<file path="src/rtl/prbs_sat_counter.sv">
// Saturating up-counter with synchronous clear; clear wins over increment
// and the count sticks at all-ones instead of wrapping.
module prbs_sat_counter #(
  parameter int CNT_W = 16
) (
  input  logic             clk,
  input  logic             rst,
  input  logic             inc,
  input  logic             clr,
  output logic [CNT_W-1:0] count
);

  function automatic logic [CNT_W-1:0] sat_inc(input logic [CNT_W-1:0] c);
    if (&c) return c;
    return c + CNT_W'(1);
  endfunction

  // Count register: reset and clear both zero it, otherwise bump with saturation.
  always_ff @(posedge clk) begin
    if (rst || clr) begin
      count <= '0;
    end else if (inc) begin
      count <= sat_inc(count);
    end
  end

endmodule

</file>
<file path="config.mk">
export PLATFORM = ihp-sg13g2
export DESIGN_NAME = prbs_sat_counter
export DESIGN_NICKNAME = d
export VERILOG_FILES = /design/src/rtl/prbs_sat_counter.sv
export SDC_FILE = /design/constraint.sdc
export NUM_CORES = 1
export LEC_CHECK = 0
export BUFFER_PORTS_ARGS = -buffer_cell sg13g2_buf_2
export CORE_MARGIN = 20
export CORE_UTILIZATION = 40
export CTS_BUF_LIST = sg13g2_buf_8
export DETAILED_ROUTE_END_ITERATION = 16
export GPL_TIMING_DRIVEN = 0
export SYNTH_ARGS = -nofsm -noshare
export SYNTH_HDL_FRONTEND = slang
export SYNTH_SLANG_ARGS = --single-unit
export TNS_END_PERCENT = 50
</file>
<file path="constraint.sdc">
create_clock -name clk -period 3.3 [get_ports clk]
set_input_delay 0.495 -clock clk [delete_from_list [all_inputs] [get_ports clk]]
set_output_delay 0.495 -clock clk [all_outputs]
set_load 0.1 [all_outputs]
</file>
==> metrics.md, run 1 <==
| Metric | Value |
|---|---|
| Worst slew pin tran | 0.282 ns |
| Worst Path Arrival | 1.47 ns |
| Post-Synthesis Cell Area | 1590 um2 |
| Count of hold buffers inserted by post-cts repair | 0 |
| Port Buffer Count | 19 |
| Root Driver | sg13g2_buf_8 |
| All-layer global routing usage | 4.26% |
| Number of buffers created by CTS | 5 |
| Chip Width | 103 um |
| Worst-path cell with the longest stage delay | sg13g2_nand3_1 |
| Metal4 layer wire length in the routed design | 40 um |
| RD Place Congestion | 0.502 |
| Dominant cells by area after synthesis | sg13g2_dfrbpq_1 49%, sg13g2_a21oi_1 8.0%, sg13g2_nand3_1 6.3% |
| Number of vias in the routed layout | 782 |
| Detail-routed via count per cell | 5.59 |
| Final critical delay including setup and external delays | 1.45 ns |
| Area share of the largest cell type after synthesis | 49.4% |
| Setup TNS after final layout | 0 ns |
| Unrepaired setup endpoints after global routing | no |
| Total Routed Length | 2850 um |
| Floorplan Core Area | 3540 um2 |
| Total power per unit cell area | 217 nW/um2 |
| Max clock buf depth | 2 |
| CTS HTree Levels | 2 |
| Data required time at the worst endpoint | 3.32 ns |
| Layout filler cell count | 194 |
| Die height | 103 um |
| Count of cells along the worst hold path | 2 |
| Hpwl dp | 2290 um |
| Kind of capture point of the worst setup path | register |
| Average footprint of a synthesized cell | 16.3 um2 |
| Util after Layout | 56.9% |
| Detail Route Metal3 WL | 1220 um |
| Highest achievable clock rate | 0.689 GHz |
| Cells along the critical path | buf_2, nand3_1, nor3_2, buf_1, nand4_1, mux2_1 |
| Tightest Hold Check Type | register to register |
| Count of max-cap constraint violations | 0 |
| Post-synthesis cell count | 97 |
| Peak supply drop | 1720 uV |
| CTS tree | built |
| Most frequent standard cell in the layout excluding fill and tap cells | sg13g2_buf_2 |
| Well-tap cell count | 0 |
| Die ar. | 10600 um2 |
| Count of cell types in the netlist | 23 |
| Cell leakage power | 105 nW |
| Leading cell types in the layout, fill and taps excluded | 19 x sg13g2_buf_2, 16 x sg13g2_dfrbpq_1, 16 x sg13g2_tiehi |
| First-pass GRT wire length | 4800 um |
| Startpoint Class | input pin |
| Registers with the highest flip-flop counts | count: 16 flops |
| Number of design rule violations left after detail routing | 0 |
| Total count of hold-check failures in the final report | 0 |
| Starting Density | 44.8% |
| Design Power | 0.437 mW |
| Largest stage delay, worst path | 0.24 ns |
| Clock tree skew after final layout | 0.00148 ns |
| Antenna diode instance count | 0 |
| Pins over their fanout limit | 0 |
| Maximum number of pins on one net before global-route repair | 9 |
| Outcome | finished, final reports clean |
| Critical path class | input pin to register |
| # clock sinks | 16 |
| Detailed-router iteration count before antenna repair | 4 |
| Headroom to the max-slew limit | 88.8% |
| Fraction of final layout cells sized beyond drive strength 1 | 20.7% |
| Max FFs per register | 16 |
| Clock transition time at the flip-flop clock pins of the worst setup and hold paths | 0.02 ns |
| Metal2 layer wirelength in the final routing | 1600 um |
| Area grow syn2layout | 27.0% |
| Share of the cycle needed by the critical path after routing | 44.0% |
| Number of global-route vias before repair | 838 |
| Insertion delay to the later sink of the worst-skew pair | 0.14 ns |
| Grt total ovfl | 0 |
| Largest Register | count |
| Portion of the post-synthesis area used by sequential elements | 49.4% |
| Post_cts resized | 0 |
| Post-CTS Setup Inserts | 0 |
| Number of rows in the core area | 15 |
| Setup violations, final | 0 |
| Number of nets still failing antenna checks after routing | 0 |
| Number of DRC markers after the initial detailed-route iteration | 52 |
| Most area-hungry cell type in the Yosys netlist | sg13g2_dfrbpq_1 |
| Final nets | 146 |
| Post-synthesis sequential element count | 16 |
| Antenna violations before repair | 0 |
| DR WL/cell | 20.4 um |
| IO Pins | 20 |
| Max-slew violations | 0 |
| Warning count from the yosys run | 1 |
| Count of cells along the worst register-to-register path | 5 |
| Crit-path max FO | 8 |
synth_stat cells:
master           instances
sg13g2_xnor2_1           1
sg13g2_or2_1             1
sg13g2_and3_1            1
sg13g2_nor4_1            1
sg13g2_or3_1             4
sg13g2_buf_1             4
sg13g2_inv_1             1
sg13g2_nand3_1          11
sg13g2_nand2_1           5
sg13g2_dfrbpq_1         16
sg13g2_nand2b_1          2
sg13g2_tiehi             1
sg13g2_nor4_2            2
sg13g2_and4_1            1
sg13g2_nor2_1           10
sg13g2_nand4_1           3
sg13g2_mux2_1            3
sg13g2_nor3_2            2
sg13g2_o21ai_1           5
sg13g2_a21oi_1          14
sg13g2_and2_1            5
sg13g2_and3_2            1
sg13g2_nor3_1            3
cells by family after synthesis:
kind of cell / share of synthesized area (%)
compound gates: 10.9
xor+xnor: 0.915
buf+inv: 2.17
flops: 49.4
mux: 3.43
other cells: 0.458
simple gates: 32.7
metrics by stage:
| step | hold slack [ns] | area [um2] | worst slack, ns | std cells |
|---|---|---|---|---|
| finish | 0.314 | 2010 | 1.85 | 140 |
| global route | 0.341 | 2010 | 1.77 | 140 |
| CTS | 0.318 | 2010 | 1.85 | 140 |
| detailed placement | 0.310 | 1900 | 1.70 | 135 |
| global placement | 0.305 | 1870 | 1.75 | 131 |
| floorplan | 0.556 | 1690 | 1.78 | 112 |
worst max-delay path: cells and delay by family:
kind          cells  cell delay (ns)
simple gates      3             0.56
mux               1             0.16
buf+inv           2             0.26
worst paths after layout:
kind / start / to / slack, ns
worst max-delay path: inc / count[10] / 1.85
worst max register to register: count[5] / count[1] / 2.03
worst min register to register: count[15] / count[15] / 0.31
worst min-delay path: count[15] / count[15] / 0.31
layout make-up:
cell class	count	area (um2)	area share, %
Clock buffer	5	118	5.86
Tie cell	16	116	5.77
Buffer	4	29.0	1.44
Multi-Input combinational cell	75	760	37.7
Sequential cell	16	784	38.9
Inverter	1	5.44	0.270
Timing Repair Buffer	23	201	10.0
metal layers:
layer | part of all wire [%] | vias up | global-route usage (%)
Metal1 | - | 434 | -
Metal2 | 56 | 338 | 11.1
Metal3 | 43 | 10 | 6.50
Metal4 | 1.4 | 0 | 0
Metal5 | 0 | - | 0
power by group:
part	internal [mW]	switching (mW)	total, mW
registers	0.264	0.000539	0.264
logic	0.00277	0.00887	0.0117
clock network	0.111	0.0498	0.161
total	0.378	0.0592	0.437
Note: power is estimated with default switching activity, not from simulation.
==> run 2: changes to the inputs <==
==> constraint.sdc (replaced) <==
create_clock -name clk -period 1.5 [get_ports clk]
set_input_delay 0.225 -clock clk [delete_from_list [all_inputs] [get_ports clk]]
set_output_delay 0.225 -clock clk [all_outputs]
set_load 0.1 [all_outputs]
==> metrics.md, run 2 (synthesis results as in run 1) <==
| Metric | Value |
|---|---|
| Outcome | finished, final reports clean |
| Detailed-router iteration count before antenna repair | 4 (unchanged) |
| Starting Density | 44.8% (unchanged) |
| Post-Place Cells | 135 (unchanged) |
| Peak supply drop | 2790 uV (+62%) |
| Number of rows in the core area | 15 (unchanged) |
| Hold EP | count[15] |
| Antenna violations before repair | 0 (unchanged) |
| Leading cell types in the layout, fill and taps excluded | 19 x sg13g2_buf_2, 16 x sg13g2_tiehi, 14 x sg13g2_a21oi_1, 14 x sg13g2_dfrbpq_1, 11 x sg13g2_nand3_1 |
| Total power per unit cell area | 484 nW/um2 (+120%) |
| Tightest Hold Check Type | register to register |
| Max FFs per register | 16 (unchanged) |
| Chip Width | 103 um (unchanged) |
| Count of hold buffers inserted by post-cts repair | 0 (unchanged) |
| Root Driver | sg13g2_buf_8 |
| Fin area | 2030 um2 (+0.99%) |
| Cell leakage power | 102 nW (-2.7%) |
| Reg2reg start | count[6] |
| Registers with the highest flip-flop counts | count: 16 flops |
| Floorplan Core Area | 3540 um2 (unchanged) |
| CTS tree | built |
| Placement Setup Slack | 0.182 ns (-1.52 ns) |
| Final critical delay including setup and external delays | 1.27 ns |
| RD Place Congestion | 0.503 (about the same) |
| Kind of capture point of the worst setup path | register |
| IO Pins | 20 (unchanged) |
| Unrepaired setup endpoints after global routing | no |
| DR WL/cell | 19.8 um (-2.6%) |
| Setup violations, final | 0 (unchanged) |
| First-pass GRT wire length | 4730 um (-1.4%) |
| Crit-path max FO | 8 (unchanged) |
| Layout Cells excl Fill | 143 (+2.1%) |
| Highest achievable clock rate | 0.786 GHz |
| Number of DRC markers after the initial detailed-route iteration | 44 (-15%) |
| Number of nets still failing antenna checks after routing | 0 (unchanged) |
| Number of global-route vias before repair | 833 (-0.60%) |
| Util after Layout | 57.5% (+0.56 points) |
| Max clock buf depth | 2 (unchanged) |
| Antenna diode instance count | 0 (unchanged) |
| Clock transition time at the flip-flop clock pins of the worst setup and hold paths | 0.03 ns (about the same) |
| Clock tree skew after final layout | 0.00200 ns (+0.000519 ns) |
| Count of max-cap constraint violations | 0 (unchanged) |
| Fraction of final layout cells sized beyond drive strength 1 | 21.7% (+0.96 points) |
| Grt total ovfl | 0 (unchanged) |
| Most frequent standard cell in the layout excluding fill and tap cells | sg13g2_buf_2 |
| Number of design rule violations left after detail routing | 0 (unchanged) |
| Count of cells along the worst hold path | 2 (unchanged) |
| Port Buffer Count | 19 (unchanged) |
| Min-Delay Startpoint | count[15] |
| Count of cells along the worst register-to-register path | 5 (unchanged) |
| Capture instance of the worst register-to-register path | count[1] |
| Total count of hold-check failures in the final report | 0 (unchanged) |
| Maximum number of pins on one net before global-route repair | 9 (unchanged) |
| Worst setup margin | 0.228 ns (-1.62 ns) |
| Pins over their fanout limit | 0 (unchanged) |
| Register-to-Register Setup Slack | 0.23 ns (-1.80 ns) |
| Post_cts resized | 0 (unchanged) |
| Area grow syn2layout | 28.3% |
| Share of the cycle needed by the critical path after routing | 84.8% |
| Die ar. | 10600 um2 (unchanged) |
| Final nets | 146 (unchanged) |
| Data required time at the worst endpoint | 1.51 ns (-1.81 ns) |
| CTS HTree Levels | 2 (unchanged) |
| Worst Path Arrival | 1.28 ns (-0.19 ns) |
| Hpwl dp | 2240 um (-1.9%) |
| Largest Register | count |
| Number of vias in the routed layout | 780 (-0.26%) |
| DP Area | 1900 um2 (+0.19%) |
| Post-CTS Setup Inserts | 0 (unchanged) |
| Number of buffers created by CTS | 5 (unchanged) |
| Headroom to the max-slew limit | 89.5% (+0.72 points) |
| Well-tap cell count | 0 (unchanged) |
| All-layer global routing usage | 4.01% (-0.25 points) |
| Worst slew pin tran | 0.264 ns (-0.0180 ns) |
| Detail-routed via count per cell | 5.45 (-2.3%) |
| Total Routed Length | 2840 um (-0.56%) |
| # clock sinks | 16 (unchanged) |
| Insertion delay to the later sink of the worst-skew pair | 0.14 ns (about the same) |
| Max-slew violations | 0 (unchanged) |
| Critical path class | register to register |
| Startpoint Class | register |
| Die height | 103 um (unchanged) |
[run 2: changes by cell type in the layout (fill, tap and decap cells not counted)]
cell             before  now
sg13g2_dfrbpq_2       0    2
sg13g2_inv_1          1    4
sg13g2_dfrbpq_1      16   14
[run 2: critical path: stages (launching register included)]
cell and delay, ns:
sg13g2_dfrbpq_1 0.22, sg13g2_nand4_1 0.25, sg13g2_nor4_2 0.24, sg13g2_buf_1 0.21
sg13g2_a21oi_1 0.13, sg13g2_nor3_2 0.10
[run 2: report_power, final]
group | switching (mW) | total, mW | internal (mW)
Clock | 0.126 | 0.377 | 0.251
Sequential | 0.00113 | 0.581 | 0.580
Combinational | 0.0191 | 0.0252 | 0.00609
[run 2: how the worst max path moves through the flow]
stage              from         to  slack, ns  cells after the start
2_1_floorplan  count[0]  count[10]    -0.0006                      4
3_3_place_gp        inc  count[10]       0.22                      5
3_5_place_dp        inc  count[10]       0.18                      6
4_1_cts        count[6]   count[1]       0.23                      5
5_1_grt        count[0]  count[10]       0.14                      5
6_report       count[6]   count[1]       0.23                      5
[run 2: cell type report]
| cell class | instances | area [um2] |
|---|---|---|
| sequential | 16 | 787 |
| timing repair buffer | 23 | 201 |
| buffer | 4 | 29.0 |
| clock buffer | 5 | 118 |
| tie | 16 | 116 |
| inverter | 1 | 5.44 |
| clock inverter | 3 | 16.3 |
| multi-input combinational | 75 | 760 |
| fill | 201 | 1500 |
[run 2: per-stage QoR]
stage	TNS, ns	power [mW]	hold WS [ns]
floorplan	-0.000635	0.603	0.355
global placement	0	0.610	0.305
detailed placement	0	0.611	0.312
CTS	0	0.989	0.316
global route	0	1.01	0.339
finish	0	0.984	0.315
[run 2: per-layer routing]
| layer | routed length [um] | up-vias | track usage, % |
|---|---|---|---|
| Metal1 | - | 436 | - |
| Metal2 | 1590 | 336 | 9.95 |
| Metal3 | 1220 | 8 | 6.50 |
| Metal4 | 26 | 0 | 0 |
| Metal5 | 0 | - | 0 |
